**config.mk**
```make
export PLATFORM = asap7
export DESIGN_NAME = cve2_xif_coproc
export DESIGN_NICKNAME = d
export VERILOG_FILES = /design/src/rtl/cve2_pkg.sv /design/src/rtl/cve2_xif_coproc_alu.sv /design/src/rtl/cve2_xif_coproc.sv
export SDC_FILE = /design/constraint.sdc
export NUM_CORES = 1
export LEC_CHECK = 0
export BUFFER_PORTS_ARGS = -buffer_cell BUFx4_ASAP7_75t_R
export CAP_MARGIN = 20
export CORE_UTILIZATION = 58
export CORNER = TC
export DETAILED_ROUTE_END_ITERATION = 16
export PLACE_DENSITY = 0.79
export SYNTH_ARGS = -nofsm -noshare
export SYNTH_HDL_FRONTEND = slang
export SYNTH_HIERARCHICAL = 1
export SYNTH_MINIMUM_KEEP_SIZE = 0
export SYNTH_SLANG_ARGS = --single-unit
```
**constraint.sdc**
```tcl
# times in ps, capacitances in fF
create_clock -name clk_i -period 1395 [get_ports clk_i]
set_input_delay 139.5 -clock clk_i [delete_from_list [all_inputs] [get_ports clk_i]]
set_output_delay 139.5 -clock clk_i [all_outputs]
set_load 2 [all_outputs]
```
**src/rtl/cve2_pkg.sv**
```systemverilog
// Shared types for the custom-0 coprocessor on the X interface.
// Opcode constant, operation and state encodings, operand masks.
package cve2_pkg;

  localparam logic [6:0] OPC_CUSTOM0 = 7'b0001011;

  typedef enum logic [2:0] {
    COP_CADD   = 3'b000,
    COP_CMUL16 = 3'b001,
    COP_CMAC   = 3'b010,
    COP_CPOPC  = 3'b011
  } xif_cop_op_e;

  typedef enum logic [1:0] {
    S_IDLE     = 2'd0,
    S_OPERANDS = 2'd1,
    S_EXEC     = 2'd2,
    S_RESULT   = 2'd3
  } xif_cop_state_e;

  // Bit i set means rs(i+1) is read by the operation.
  function automatic logic [2:0] cop_rd_mask(
    input xif_cop_op_e op
  );
    logic [2:0] m;
    m = 3'b000;
    unique case (op)
      COP_CADD:   m = 3'b011;
      COP_CMUL16: m = 3'b011;
      COP_CMAC:   m = 3'b111;
      COP_CPOPC:  m = 3'b001;
      default:    m = 3'b000;
    endcase
    return m;
  endfunction

  function automatic logic [31:0] cop_popcount(
    input logic [31:0] v
  );
    logic [31:0] c;
    c = '0;
    for (int i = 0; i < 32; i++) begin
      c = c + {31'd0, v[i]};
    end
    return c;
  endfunction

endpackage

```
**src/rtl/cve2_xif_coproc_alu.sv**
```systemverilog
// Combinational datapath of the custom-0 coprocessor.
// Products are 16x16 unsigned; all sums wrap mod 2^32.
module cve2_xif_coproc_alu
  import cve2_pkg::*;
(
  input  xif_cop_op_e i_op,
  input  logic [31:0] i_rs1,
  input  logic [31:0] i_rs2,
  input  logic [31:0] i_rs3,
  output logic [31:0] o_res
);

  logic [31:0] w_prod;

  assign w_prod = {16'd0, i_rs1[15:0]} * {16'd0, i_rs2[15:0]};

  always_comb begin
    o_res = '0;
    unique case (i_op)
      COP_CADD:   o_res = i_rs1 + i_rs2;
      COP_CMUL16: o_res = w_prod;
      COP_CMAC:   o_res = w_prod + i_rs3;
      COP_CPOPC:  o_res = cop_popcount(i_rs1);
      default:    o_res = '0;
    endcase
  end

endmodule

```
**src/rtl/cve2_xif_coproc.sv**
```systemverilog
// Custom-0 X-interface coprocessor: issue decode, operand/commit
// collection, fixed-latency execute and result handshake.
module cve2_xif_coproc
  import cve2_pkg::*;
#(
  parameter int unsigned ExecLatency = 2
) (
  input  logic        clk_i,
  input  logic        rst_ni,
  input  logic        xif_issue_valid_i,
  input  logic [31:0] xif_issue_req_instr_i,
  output logic        xif_issue_ready_o,
  output logic        xif_issue_resp_accept_o,
  output logic        xif_issue_resp_writeback_o,
  output logic [2:0]  xif_issue_resp_register_read_o,
  input  logic [31:0] xif_register_rs1_i,
  input  logic [31:0] xif_register_rs2_i,
  input  logic [31:0] xif_register_rs3_i,
  input  logic [2:0]  xif_register_rs_valid_i,
  input  logic        xif_commit_valid_i,
  input  logic        xif_commit_kill_i,
  input  logic        xif_result_ready_i,
  output logic        xif_result_valid_o,
  output logic        xif_result_we_o,
  output logic [31:0] xif_result_data_o
);

  localparam logic [3:0] LAT = 4'(ExecLatency);

  xif_cop_state_e r_state;
  xif_cop_op_e    r_op;
  logic [3:0]     r_cnt;
  logic           r_wb;
  logic [2:0]     r_need;
  logic [2:0]     r_got;
  logic           r_commit;
  logic [31:0]    r_rs1;
  logic [31:0]    r_rs2;
  logic [31:0]    r_rs3;
  logic           r_ready;
  logic           r_valid;
  logic           r_we;
  logic [31:0]    r_data;

  logic [2:0]     w_f3;
  logic           w_accept;
  logic           w_wb;
  logic [2:0]     w_rr;
  logic [2:0]     w_got;
  logic           w_all;
  logic           w_cmt;
  logic           w_kill;
  logic [31:0]    w_res;

  assign w_f3 = xif_issue_req_instr_i[14:12];

  always_comb begin
    w_accept = 1'b0;
    w_wb     = 1'b0;
    w_rr     = 3'b000;
    if (xif_issue_valid_i &&
        xif_issue_req_instr_i[6:0] == OPC_CUSTOM0 &&
        !w_f3[2]) begin
      w_accept = 1'b1;
      w_wb     = xif_issue_req_instr_i[11:7] != 5'd0;
      w_rr     = cop_rd_mask(xif_cop_op_e'(w_f3));
    end
  end

  assign xif_issue_resp_accept_o        = w_accept;
  assign xif_issue_resp_writeback_o     = w_wb;
  assign xif_issue_resp_register_read_o = w_rr;

  // Operand and commit status including this cycle's strobes.
  assign w_got  = r_got | (r_need & xif_register_rs_valid_i);
  assign w_all  = w_got == r_need;
  assign w_cmt  = r_commit | xif_commit_valid_i;
  assign w_kill = xif_commit_valid_i & xif_commit_kill_i & ~r_commit;

  cve2_xif_coproc_alu u_alu (
    .i_op  (r_op),
    .i_rs1 (r_rs1),
    .i_rs2 (r_rs2),
    .i_rs3 (r_rs3),
    .o_res (w_res)
  );

  always_ff @(posedge clk_i or negedge rst_ni) begin
    if (!rst_ni) begin
      r_state  <= S_IDLE;
      r_op     <= COP_CADD;
      r_cnt    <= '0;
      r_wb     <= 1'b0;
      r_need   <= '0;
      r_got    <= '0;
      r_commit <= 1'b0;
      r_rs1    <= '0;
      r_rs2    <= '0;
      r_rs3    <= '0;
      r_ready  <= 1'b1;
      r_valid  <= 1'b0;
      r_we     <= 1'b0;
      r_data   <= '0;
    end else begin
      unique case (r_state)
        S_IDLE: begin
          if (xif_issue_valid_i && w_accept) begin
            r_op     <= xif_cop_op_e'(w_f3);
            r_wb     <= w_wb;
            r_need   <= w_rr;
            r_got    <= '0;
            r_commit <= 1'b0;
            r_ready  <= 1'b0;
            r_state  <= S_OPERANDS;
          end
        end
        S_OPERANDS: begin
          if (r_need[0] && xif_register_rs_valid_i[0])
            r_rs1 <= xif_register_rs1_i;
          if (r_need[1] && xif_register_rs_valid_i[1])
            r_rs2 <= xif_register_rs2_i;
          if (r_need[2] && xif_register_rs_valid_i[2])
            r_rs3 <= xif_register_rs3_i;
          r_got    <= w_got;
          r_commit <= w_cmt;
          if (w_kill) begin
            r_rs1   <= '0;
            r_rs2   <= '0;
            r_rs3   <= '0;
            r_got   <= '0;
            r_ready <= 1'b1;
            r_state <= S_IDLE;
          end else if (w_all && w_cmt) begin
            r_cnt   <= LAT;
            r_state <= S_EXEC;
          end
        end
        S_EXEC: begin
          if (r_cnt <= 4'd1) begin
            r_cnt   <= '0;
            r_valid <= 1'b1;
            r_we    <= r_wb;
            r_data  <= r_wb ? w_res : 32'd0;
            r_state <= S_RESULT;
          end else begin
            r_cnt <= r_cnt - 4'd1;
          end
        end
        S_RESULT: begin
          if (xif_result_ready_i) begin
            r_valid <= 1'b0;
            r_we    <= 1'b0;
            r_data  <= '0;
            r_ready <= 1'b1;
            r_state <= S_IDLE;
          end
        end
        default: r_state <= S_IDLE;
      endcase
    end
  end

  assign xif_issue_ready_o  = r_ready;
  assign xif_result_valid_o = r_valid;
  assign xif_result_we_o    = r_we;
  assign xif_result_data_o  = r_data;

endmodule

```
# Word-level counts from Yosys, hierarchy flattened
# Index checks and enable logic that the tools add are counted.
[op_classes]
add_sub_neg = 34
mul = 1
order_cmp = 1
n_eq_ne = 18
mux = 38
bitwise_logic = 6
n_reduce_logical = 29
[ops]
columns = ["cell", "count"]
rows = [
  ["$add 32x1->32", 30],
  ["$mux 32", 9],
  ["$pmux 32 s4", 1],
  ["$add 32x32->32", 2],
  ["$pmux 32 s2", 1],
  ["$mul 16x16->32", 1],
  ["$eq 3x2->1 const B", 4],
  ["$mux 4", 3],
  ["$ne 2x2->1 const B", 6],
  ["$reduce_bool 2->1", 6],
  ["$mux 2", 5],
  ["$reduce_and 2->1", 5],
  ["$mux 3", 3],
  ["$pmux 3 s3", 1],
  ["$mux 1", 8],
  ["$pmux 2 s4", 1],
  ["$pmux 4 s2", 1],
  ["$reduce_and 4->1", 2],
  ["$eq 7x4->1 const B", 1],
  ["$logic_and 1x1->1", 7],
  ["$eq 3x1->1 const B", 2],
  ["$logic_not 3->1", 2],
  ["$pmux 1 s2", 3],
  ["$pmux 3 s2", 1],
  ["19 further kinds", 22],
]
[totals]
ff_bits = 148
inputBits = 137
out_inout_bits = 40
wordCells = 141

# Logic depth before layout (Yosys ltp)
# Gate-level depths: netlist of run 1.
[logic_depth]
depth_word = 35
ltp_mapped = 33
depth_no_buf = 30

# Modules after synthesis
# Netlist of run 1, hierarchy kept.
[modules_own_cells]
columns = ["module", "instances", "cells_per_inst", "area_each_um2", "seq_area_each_um2"]
rows = [
  ["cve2_xif_coproc_alu", 1, 1736, 189.467, 0.000],
  ["cve2_xif_coproc", 1, 536, 90.586, 56.104],
]

# Least setup slack after synthesis of run 1
# Ideal clock, no wire load.
[synth_path]
path_kind = "register -> register"
startpoint = "reg r_rs1[0]"
endpoint = "reg r_data[30] (netlist: xif_result_data_o[30])"
setup_ps = 18.9
arrival_time_ps = 1113.6
t_required_ps = 1376.1
setup_slack_ps = 262.5
stages_incl_launch_ff = 33
n_path_buf = 3
synth_period_minus_slack_ps = 1132.5
path_cell_list = "DFFASRHQNx1 -> INVx1 -> BUFx2 -> BUFx2 -> BUFx2 -> AND2x2 -> FAx1 -> INVx1 -> FAx1 -> INVx1 -> AND3x1 -> FAx1 -> XOR2x2 -> FAx1 -> INVx1 -> FAx1 -> MAJx2 -> OA21x2 -> OA31x2 -> OA21x2 -> OA211x2 -> OR4x1 -> AND2x2 -> XNOR2x2 -> XNOR2x2 -> NOR2x1 -> NAND3x1 -> OA31x2 -> AO21x1 -> AND2x2 -> XNOR2x1 -> AO211x2 -> AO22x2"
[synth_between]
elab_chain_len = 35
word_cells_on_any_way = 38
cone_classes = "add/sub (33); mul (1); mux (4)"
[synth_lines]
columns = ["item", "line", "rtl"]
rows = [
  ["start, declared", "cve2_xif_coproc.sv:37", "logic [31:0] r_rs1;"],
  ["start signal, assigned", "cve2_xif_coproc.sv:119", "r_rs1 <= xif_register_rs1_i;"],
  ["$add 1x1->2", "cve2_pkg.sv:43", "c = c + {31'd0, v[i]};"],
  ["$add 32x1->32 (30 in series)", "cve2_pkg.sv:43", ""],
  ["$pmux 32 s4 *", "cve2_xif_coproc_alu.sv:19", "unique case (i_op)"],
  ["net w_res[30]", "cve2_xif_coproc.sv:53", "logic [31:0] w_res;"],
  ["$mux 32 *", "cve2_xif_coproc.sv:143", "r_data <= r_wb ? w_res : 32'd0;"],
  ["$mux 32 *", "cve2_xif_coproc.sv:139", "if (r_cnt <= 4'd1) begin"],
  ["$pmux 32 s2 *", "cve2_xif_coproc.sv:105", "unique case (r_state)"],
  ["end signal, assigned", "cve2_xif_coproc.sv:143", ""],
  ["end, declared", "cve2_xif_coproc.sv:43", "logic [31:0] r_data;"],
]
# Mark *: on every way through the listed nets, which the timed path passes. The rest lies on a longest branch. The select of a mux whose other input is x is not followed.
# A chain may end at the register's enable or synchronous reset.

# Worst setup path after layout of run 1
[layout_path]
startpoint = "reg r_rs2[7]"
endpoint = "reg r_data[30] (netlist: xif_result_data_o[30])"
[layout_between]
elab_chain_len = 6
word_cells_on_any_way = 7
cone_classes = "add/sub (2); mul (1); mux (4)"
[layout_lines]
columns = ["item", "line", "rtl"]
rows = [
  ["start, declared", "cve2_xif_coproc.sv:38", "logic [31:0] r_rs2;"],
  ["start signal, assigned", "cve2_xif_coproc.sv:121", "r_rs2 <= xif_register_rs2_i;"],
  ["$mul 16x16->32", "cve2_xif_coproc_alu.sv:15", "assign w_prod = {16'd0, i_rs1[15:0]} * {16'd0, i_rs2[15:0]};"],
  ["$add 32x32->32", "cve2_xif_coproc_alu.sv:22", "COP_CMAC: o_res = w_prod + i_rs3;"],
  ["$pmux 32 s4 *", "cve2_xif_coproc_alu.sv:19", ""],
  ["net w_res[30]", "cve2_xif_coproc.sv:53", ""],
  ["$mux 32 *", "cve2_xif_coproc.sv:143", ""],
  ["$mux 32 *", "cve2_xif_coproc.sv:139", ""],
  ["$pmux 32 s2 *", "cve2_xif_coproc.sv:105", ""],
]
# Marked as above.

==> metrics, run 1 <==
post-synthesis area per instance 0.123 um^2; Final Non-Filler Cells 2672; Post-Route Setup TNS 0 ps; Rows 81; pwr/cell area 2960 mW/mm^2; Bufs on Longest Clock Path 2; Buffers on Ports 159; leakage 291 nW; sequential cell area fraction in the yosys report 0.200; CP max stage delay 100 ps; combinational power share 0.680; Peak supply drop 0.00245 V; Chip Width 24.0 um; Async S/R FF share, synth 1.00; buffer count from post-CTS setup fixing 0; area delta synth->final 9.58%; Synth cell types 49; TritonCTS buffer count 17; max cap viols 0; Clk pwr share 0.169; GPL Wtd Cong 0.591; Routed WL per cell 2.23 um; status completed; fraction of layout cells with a size suffix above 1 0.400; via count 19800; CP max stage cell FAx1; commonest non-fill, non-tap cell in the layout INVx1; NetSw 0.000422 W; Synth Cell Area 280 um^2; Final setup violation count 0; Synth area leaders DFFASRHQNx1, FAx1, AND2x2; Skew-Pair Late Insertion Delay 92 ps; H-tree levels 4; fin nets 2848; Cells after Synth 2272; CP Max Fanout 24; gr usage total 0.126; CORE AREA 479 um^2; die area 575 um^2; clock transition at the registers of the reported paths 15 ps; Tmin final 1203 ps; sw frac 0.464; Syn. warnings 33; 1st-pass router iterations 4; slew margin rel. 0.195; CTS resizes 0; ant diodes 0; Cells after DPL 2640; IO Pins 177; Die Y 24.0 um; period utilization 0.863; Hold Crit Class flop to flop; post-detailed-route count of antenna-violating nets 0; critical path type flop to flop; fmax 831 MHz; CTS tree built; commonest non-fill, non-tap cells in the layout INVx1, AND2x2, FAx1, BUFx4; overflow left after global routing 0; hold_buf cts 0; Final Skew 20.3 ps; initial core utilization 0.584; Worst-Margin Slew 258 ps; worst slack, placed 224 ps; Remaining DRCs 0; Setup crit start kind flop; RSZ-0062 raised after global routing no; CTS Sinks 148; Final Power 0.000908 W; detailed router's first-iteration violation count 437; Max Transition Viols Final 0; Reg power frac 0.151; number of global-route vias before repair 18700; Final Hold Violating Endpoints 0; Synth area leader DFFASRHQNx1; critical path required time 1450 ps; final worst slack 192 ps; internal power 0.000486 W; Routed WL 5.96 mm; HPWL after DPL 4.69 mm; global-route wire length before repair 9.51 mm; Top cell by count, worst path FAx1; clock root buffer BUFx8; post-synthesis register bit count 148; vias per cell 7.40; post-synth top area share 0.200; largest net degree at the start of global routing 82; crit path DAT 1258 ps; Setup crit end kind flop; ys flop type DFFASRHQNx1
## per-layer routing
layer	track usage	wire, um	up-vias
M7	0	0	-
M6	0	5	0
M5	0.0215	142	2
M4	0.0262	643	138
M3	0.275	3130	1351
M2	0.291	2030	11300
M1	-	-	6942
## synth_stat cells (all sizes together), types with 4 or more instances
cell type and instances:
INV 526, AND2 300, FA 214, XNOR2 152
DFFASRHQN 148, AO22 135, BUF 107, XOR2 107
AO21 82, NAND2 74, MAJ 69, OA21 52
NOR2 48, AND3 41, OR2 35, OR3 26
AOI21 21, AO221 18, OA211 18, AO222 17
OAI21 15, OA22 13, AND4 11, AO32 10
OR4 5, NAND3 4
## critical path, delay by kind of cell (launching register included)
kind / cells / cell delay, ps
and+or+nand+nor: 6 / 206
AOI/OAI and AO/OA: 9 / 284
DFF: 1 / 54
xor gates and xnor gates: 3 / 90
buffers and inverters: 5 / 156
adders and majority gates: 6 / 363
## cell families after synthesis
logic type	share of synthesized area
buf+inv	0.112
fa+ha+maj	0.188
flops	0.200
xor+xnor	0.149
compound gates	0.173
other cells	0.000156
simple gates	0.177
## power by group through the flow
stage | combinational [W] | sequential, W | clock [W]
floorplan | 0.000546 | 0.000137 | 0
finish | 0.000618 | 0.000137 | 0.000154
global placement | 0.000605 | 0.000139 | 0
global route | 0.000643 | 0.000138 | 0.000159
detailed placement | 0.000613 | 0.000139 | 0
CTS | 0.000615 | 0.000137 | 0.000154
## path summary, 6_finish.rpt
| path | start | endpoint | slack [ps] | cells after the start |
|---|---|---|---|---|
| min in group asynchronous | rst_ni | r_rs2[27] | 96 | 1 |
| hold reg to reg | r_cnt[3] | r_cnt[3] | 62 | 1 |
| setup / recovery | r_rs2[7] | xif_result_data_o[30] | 192 | 29 |
| setup reg to reg | r_rs2[7] | xif_result_data_o[30] | 192 | 29 |
| max in group asynchronous | rst_ni | xif_issue_ready_o | 1100 | 2 |
| hold / removal | r_cnt[3] | r_cnt[3] | 62 | 1 |
## metrics by stage
step	area (um^2)	hold WS (ps)	utilization
6_report	307	61.8	0.640
3_3_place_gp	300	60.5	0.625
2_1_floorplan	286	58.3	-
3_5_place_dp	300	61.6	0.625
4_1_cts	307	61.3	0.640
5_1_grt	307	63.3	0.640
## sequential cells by signal, summed over array words and instances, names as in the netlist, 2 cells and up
register and flops:
r_state 2, r_need 3, r_rs1 32, xif_result_data_o 32, r_op 3, r_rs3 32
r_cnt 4, r_rs2 32, r_got 3
## layout make-up
cell class / instances / area (um^2)
Multi-Input combinational cell: 1490 / 192
Clock inverter: 12 / 1.62
Sequential cell: 148 / 56.1
Timing Repair Buffer: 166 / 16.8
Clock buffer: 20 / 5.63
Fill cell: 2461 / 173
Tie cell: 148 / 6.47
Tap cell: 162 / 4.72
Inverter: 526 / 23.0
No activity file was read; power rests on OpenSTA's default activity.
==> inputs of run 2 (changes only) <==
==> constraint.sdc (replaced) <==
# times in ps, capacitances in fF
create_clock -name clk_i -period 1395 [get_ports clk_i]
set_input_delay 279 -clock clk_i [delete_from_list [all_inputs] [get_ports clk_i]]
set_output_delay 279 -clock clk_i [all_outputs]
set_load 2 [all_outputs]
==> run 2 against run 1 <==
Effect of this change:
- via count increased by 0.23%
- final area increased by 0.43%
- worst hold slack worse by 0.85 ps
- count of clock-buffer cells in the layout unchanged
- first-iteration DRC count rose by 10%
- sequential share of layout area is 0.078 points lower
- register-to-register slack better by 4 ps
- combinational power barely moved
- critical endpoint unchanged
- clock power up 4%
- clock skew shrank 9.2 ps
- critical path type unchanged
- core utilization grew 0.27 points
- sequential power is essentially flat
==> metrics, run 2 (synthesis gave the netlist of run 1 again) <==
status completed (unchanged); combinational power share 0.674 (was 0.680); Top Usage Layer GRT M2 (unchanged); Skew-Pair Late Insertion Delay 86 ps (was 92 ps); fmax 834 MHz (was 831 MHz); clock transition at the registers of the reported paths 14 ps (was 15 ps); Routed WL per cell 2.22 um (was 2.23 um); ant diodes 0 (unchanged); commonest non-fill, non-tap cell in the layout INVx1 (unchanged); Reg power frac 0.150 (was 0.151); internal power 0.000491 W (was 0.000486 W); number of global-route vias before repair 18900 (was 18700); Setup crit end kind flop (unchanged); NetSw 0.000421 W (was 0.000422 W); leakage 291 nW (about the same); Reg area 56.1 um^2 (unchanged); Post-Route Setup TNS 0 ps (unchanged); worst hold slack 61.0 ps (was 61.8 ps); gr usage total 0.126 (about the same); buffer count from post-CTS setup fixing 0 (unchanged); critical path type flop to flop (unchanged); M3 GRT Util 0.275 (about the same); IO Pins 177 (unchanged); CORE AREA 479 um^2 (unchanged); global-route wire length before repair 9.50 mm (was 9.51 mm); Setup crit start kind flop (unchanged); Remaining DRCs 0 (unchanged); CP max stage cell INVx1 (was FAx1); detailed router's first-iteration violation count 481 (was 437); hold_buf cts 0 (unchanged); # fillers 2392 (was 2461); TritonCTS buffer count 17 (unchanged); Final setup violation count 0 (unchanged); sw frac 0.461 (was 0.464); via count 19800 (about the same); pwr/cell area 2960 mW/mm^2 (about the same); crit path DAT 1260 ps (was 1258 ps); commonest non-fill, non-tap cells in the layout INVx1, AND2x2, FAx1, BUFx4 (unchanged); Tmin final 1200 ps (was 1203 ps); Final Hold Violating Endpoints 0 (unchanged); CTS Sinks 148 (unchanged); CP Max Fanout 23 (was 24); area occupied by multi-input gates 192 um^2 (unchanged); HPWL after DPL 4.69 mm (about the same); clock root buffer BUFx8 (unchanged); fin area 308 um^2 (was 307 um^2); Max Transition Viols Final 0 (unchanged); GPL Wtd Cong 0.591 (about the same); Chip Width 24.0 um (unchanged); H-tree levels 4 (unchanged); critical path required time 1455 ps (was 1450 ps); Rows 81 (unchanged); fin nets 2847 (was 2848); period utilization 0.860 (was 0.863); M2 Use GR 0.292 (was 0.291); Hold Crit Class flop to flop (unchanged); 1st-pass router iterations 4 (unchanged); Post-Place Cell Area 300 um^2 (about the same); vias per cell 7.42 (was 7.40); Worst-Margin Slew 255 ps (was 258 ps); Clk pwr share 0.175 (was 0.169); Peak supply drop 0.00257 V (was 0.00245 V); RSZ-0062 raised after global routing no (unchanged); die area 575 um^2 (unchanged); Routed WL 5.92 mm (was 5.96 mm); largest net degree at the start of global routing 82 (unchanged); slew margin rel. 0.203 (was 0.195); Die Y 24.0 um (unchanged); CP max stage delay 100 ps (about the same); area delta synth->final 10.0% (was 9.58%); fraction of layout cells with a size suffix above 1 0.400 (about the same); CTS tree built (unchanged); GRT M4 Usage 0.0229 (was 0.0262); Final Skew 11.1 ps (was 20.3 ps); Buffers on Ports 159 (unchanged); Bufs on Longest Clock Path 2 (unchanged); CTS resizes 0 (unchanged); max cap viols 0 (unchanged); overflow left after global routing 0 (unchanged); initial core utilization 0.584 (unchanged); post-detailed-route count of antenna-violating nets 0 (unchanged)
==> run 2: changes by cell type in the layout (fill, tap and decap cells not counted), sizes merged <==
cell / before / now
CKINVDC: 2 / 7
BUF: 186 / 185
INV: 536 / 531
==> run 2: stage by stage <==
| step | worst slack (ps) | std cells | util | power [W] |
|---|---|---|---|---|
| after CTS | 207 | 2671 | 0.643 | 0.000911 |
| after global routing | 146 | 2671 | 0.643 | 0.000945 |
| after detailed placement | 210 | 2639 | 0.625 | 0.000750 |
| after global placement | 234 | 2639 | 0.625 | 0.000743 |
| after floorplan | 263 | 2419 | - | 0.000683 |
| final | 195 | 2671 | 0.643 | 0.000913 |
==> run 2: area by class of cell <==
| class | count | share of cell area |
|---|---|---|
| well taps | 162 | 0.0153 |
| repair buffers | 165 | 0.0544 |
| clock inverters | 12 | 0.00894 |
| multi-input cells | 1490 | 0.625 |
| tie cells | 148 | 0.0210 |
| inverters | 526 | 0.0747 |
| flip-flops and latches | 148 | 0.182 |
| clock buffers | 20 | 0.0191 |
==> run 2: path summary, 6_finish.rpt <==
path	startpoint	endpoint	slack [ps]	depth (start not counted)
worst max-delay path	r_rs1[2]	xif_result_data_o[30]	195	30
worst min-delay path	r_cnt[3]	r_cnt[3]	61	1
worst max register to register	r_rs1[2]	xif_result_data_o[30]	195	30
worst min register to register	r_cnt[3]	r_cnt[3]	61	1
max in group asynchronous	rst_ni	xif_issue_ready_o	941	2
min in group asynchronous	rst_ni	r_rs2[29]	231	1
==> run 2: power by group through the flow <==
stage	Sequential (W)	Combinational, W	Clock, W
2_1_floorplan	0.000137	0.000546	0
3_3_place_gp	0.000139	0.000605	0
3_5_place_dp	0.000139	0.000611	0
4_1_cts	0.000137	0.000613	0.000161
5_1_grt	0.000139	0.000642	0.000165
6_report	0.000137	0.000615	0.000160
==> run 2: worst max-delay path, delay by kind of cell (launching register included) <==
kind            cells  cell delay [ps]
xor+xnor            3               92
fa+ha+maj           6              320
buf+inv             6              203
flops               1               56
compound gates      9              287
simple gates        6              197
==> run 2: routing by layer <==
layer  up-vias  wire length, um
M7           -                0
M6           2                3
M5           4              132
M4         126              638
M3        1411             3150
M2       11300             2000
M1        6940                -
==> inputs of run 3 (changes only) <==
Settings changed: CORE_UTILIZATION 58 to 56, SLEW_MARGIN from default to 20.
Clock period 1395 ps to 1010 ps, I/O delays scaled along.
==> run 3 against run 2 <==
Effect of this change:
- the run now ends with negative setup slack unresolved
- critical path type unchanged
- sequential power is 39% higher
- register-to-register slack worse by 240 ps
- count of clock-buffer cells in the layout is 1 higher
- sequential cell count stayed put
- largest cell class unchanged
==> metrics, run 3 (synthesis gave the netlist of run 1 again) <==
status finished with violations (was completed); failing checks negative setup slack; leakage 344 nW (was 291 nW); Final Hold Violating Endpoints 0 (unchanged); ant diodes 0 (unchanged); Worst-Margin Slew 239 ps (was 255 ps); critical path type flop to flop (unchanged); worst slack, placed -58.8 ps (was 210 ps); Final Skew 15.0 ps (was 11.1 ps); Max Transition Viols Final 0 (unchanged); commonest non-fill, non-tap cell in the layout INVx1 (unchanged); Setup crit end kind flop (unchanged); # fillers 2314 (was 2392); clock root buffer BUFx8 (unchanged); final worst slack -46.6 ps (was 195 ps); H-tree levels 4 (unchanged); post-detailed-route count of antenna-violating nets 0 (unchanged); Post-Place Cell Area 320 um^2 (was 300 um^2); crit path DAT 1115 ps (was 1260 ps); CTS tree built (unchanged); CORE AREA 494 um^2 (was 479 um^2); Buffers on Ports 159 (unchanged); critical path required time 1069 ps (was 1455 ps); worst hold slack 63.2 ps (was 61.0 ps); 1st-pass router iterations 4 (unchanged); max cap viols 0 (unchanged); CP Max Fanout 7 (was 23); Rows 82 (was 81); area delta synth->final 18.7% (was 10.0%); clock transition at the registers of the reported paths 13 ps (was 14 ps); detailed router's first-iteration violation count 436 (was 481); TritonCTS buffer count 17 (unchanged); Chip Width 24.4 um (was 24.0 um); fmax 946 MHz (was 834 MHz); die area 594 um^2 (was 575 um^2); Routed WL per cell 2.21 um (was 2.22 um); vias per cell 7.15 (was 7.42); fraction of layout cells with a size suffix above 1 0.465 (was 0.400); Peak supply drop 0.00234 V (was 0.00257 V); Die Y 24.4 um (was 24.0 um); family with the most delay on the worst path XOR/XNOR gates (was adder cells); period utilization 1.05 (was 0.860); RSZ-0062 raised after global routing yes (was no); CP max stage delay 77 ps (was 100 ps); fin area 332 um^2 (was 308 um^2); HPWL after DPL 5.26 mm (was 4.69 mm); Setup crit start kind flop (unchanged); initial core utilization 0.567 (was 0.584); overflow left after global routing 0 (unchanged); Remaining DRCs 0 (unchanged); GPL Wtd Cong 0.623 (was 0.591); CP max stage cell FAx1 (was INVx1); Tmin final 1057 ps (was 1200 ps); fin nets 3103 (was 2847); CTS Sinks 148 (unchanged); gr usage total 0.134 (was 0.126); global-route wire length before repair 10.1 mm (was 9.50 mm); largest net degree at the start of global routing 88 (was 82); Final setup violation count 12 (was 0); crit path buf inv count 7 (was 6); via count 20900 (was 19800); pwr/cell area 4240 mW/mm^2 (was 2960 mW/mm^2); Skew-Pair Late Insertion Delay 89 ps (was 86 ps); Bufs on Longest Clock Path 2 (unchanged); slew margin rel. 0.253 (was 0.203); IO Pins 177 (unchanged); Top cell by count, worst path XNOR2x2; Hold Crit Class flop to flop (unchanged); number of global-route vias before repair 20200 (was 18900); commonest non-fill, non-tap cells in the layout INVx1, AND2x2, BUFx3, FAx1, BUFx4 (was INVx1, AND2x2, FAx1, BUFx4); Routed WL 6.46 mm (was 5.92 mm); fin util 0.673 (was 0.643)
## run 3: power by group
group / internal, W / switching (W)
Clock: 0.000130 / 0.0000838
Combinational: 0.000492 / 0.000511
Sequential: 0.000173 / 0.0000182
## run 3: timing repair
| item | in CTS | in global routing |
|---|---|---|
| setup buffers | 31 | 9 |
| pin swaps | 81 | 55 |
| setup endpoints to repair | 12 | 14 |
| cloned | 1 | 0 |
| hold buffers | 0 | 0 |
| resized for setup | 31 | 12 |
## run 3: per-stage QoR
step                setup TNS (ps)  power, W  cells
finish                        -414   0.00141   2927
global placement              -333   0.00115   2854
detailed placement            -468   0.00116   2854
global route                  -967   0.00145   2927
floorplan                     -117  0.000956   2419
CTS                           -136   0.00140   2915
## run 3: final cells by class
class                   instances  area (um^2)  share of cell area
repair inverters                1       0.0437            0.000132
repair buffers                420         41.2               0.124
flip-flops and latches        148         56.1               0.169
well taps                     164         4.78              0.0144
multi-input cells            1490          194               0.582
inverters                     526         23.4              0.0704
tie cells                     148         6.47              0.0195
clock inverters                 9        0.860             0.00259
clock buffers                  21         5.99              0.0180
## run 3: metal layers
layer	vias to the layer above	global-route usage	wire length [um]
M1	7456	-	-
M2	11900	0.290	2050
M3	1421	0.302	3510
M4	183	0.0285	707
M5	4	0.0256	177
M6	2	0	0
M7	-	0.00227	13
## run 3: worst reg2reg max path: cells and delay by family (launching register included)
family | cells | stage delay, ps
adder cells (fa/ha/maj) | 5 | 227
AO/OA/AOI/OAI | 8 | 226
buffers and inverters | 7 | 146
AND/OR/NAND/NOR | 5 | 114
flip-flops | 1 | 55
XOR/XNOR | 8 | 260
## run 3: worst paths after layout
path | from | end | slack (ps) | cells past startpoint
worst max-delay path | r_rs2[6] | xif_result_data_o[31] | -47 | 33
worst min-delay path | r_got[1] | r_got[1] | 63 | 1
min in group asynchronous | rst_ni | r_rs2[12] | 138 | 1
worst min register to register | r_got[1] | r_got[1] | 63 | 1
worst max register to register | r_rs2[6] | xif_result_data_o[31] | -47 | 33
max in group asynchronous | rst_ni | xif_issue_ready_o | 675 | 3
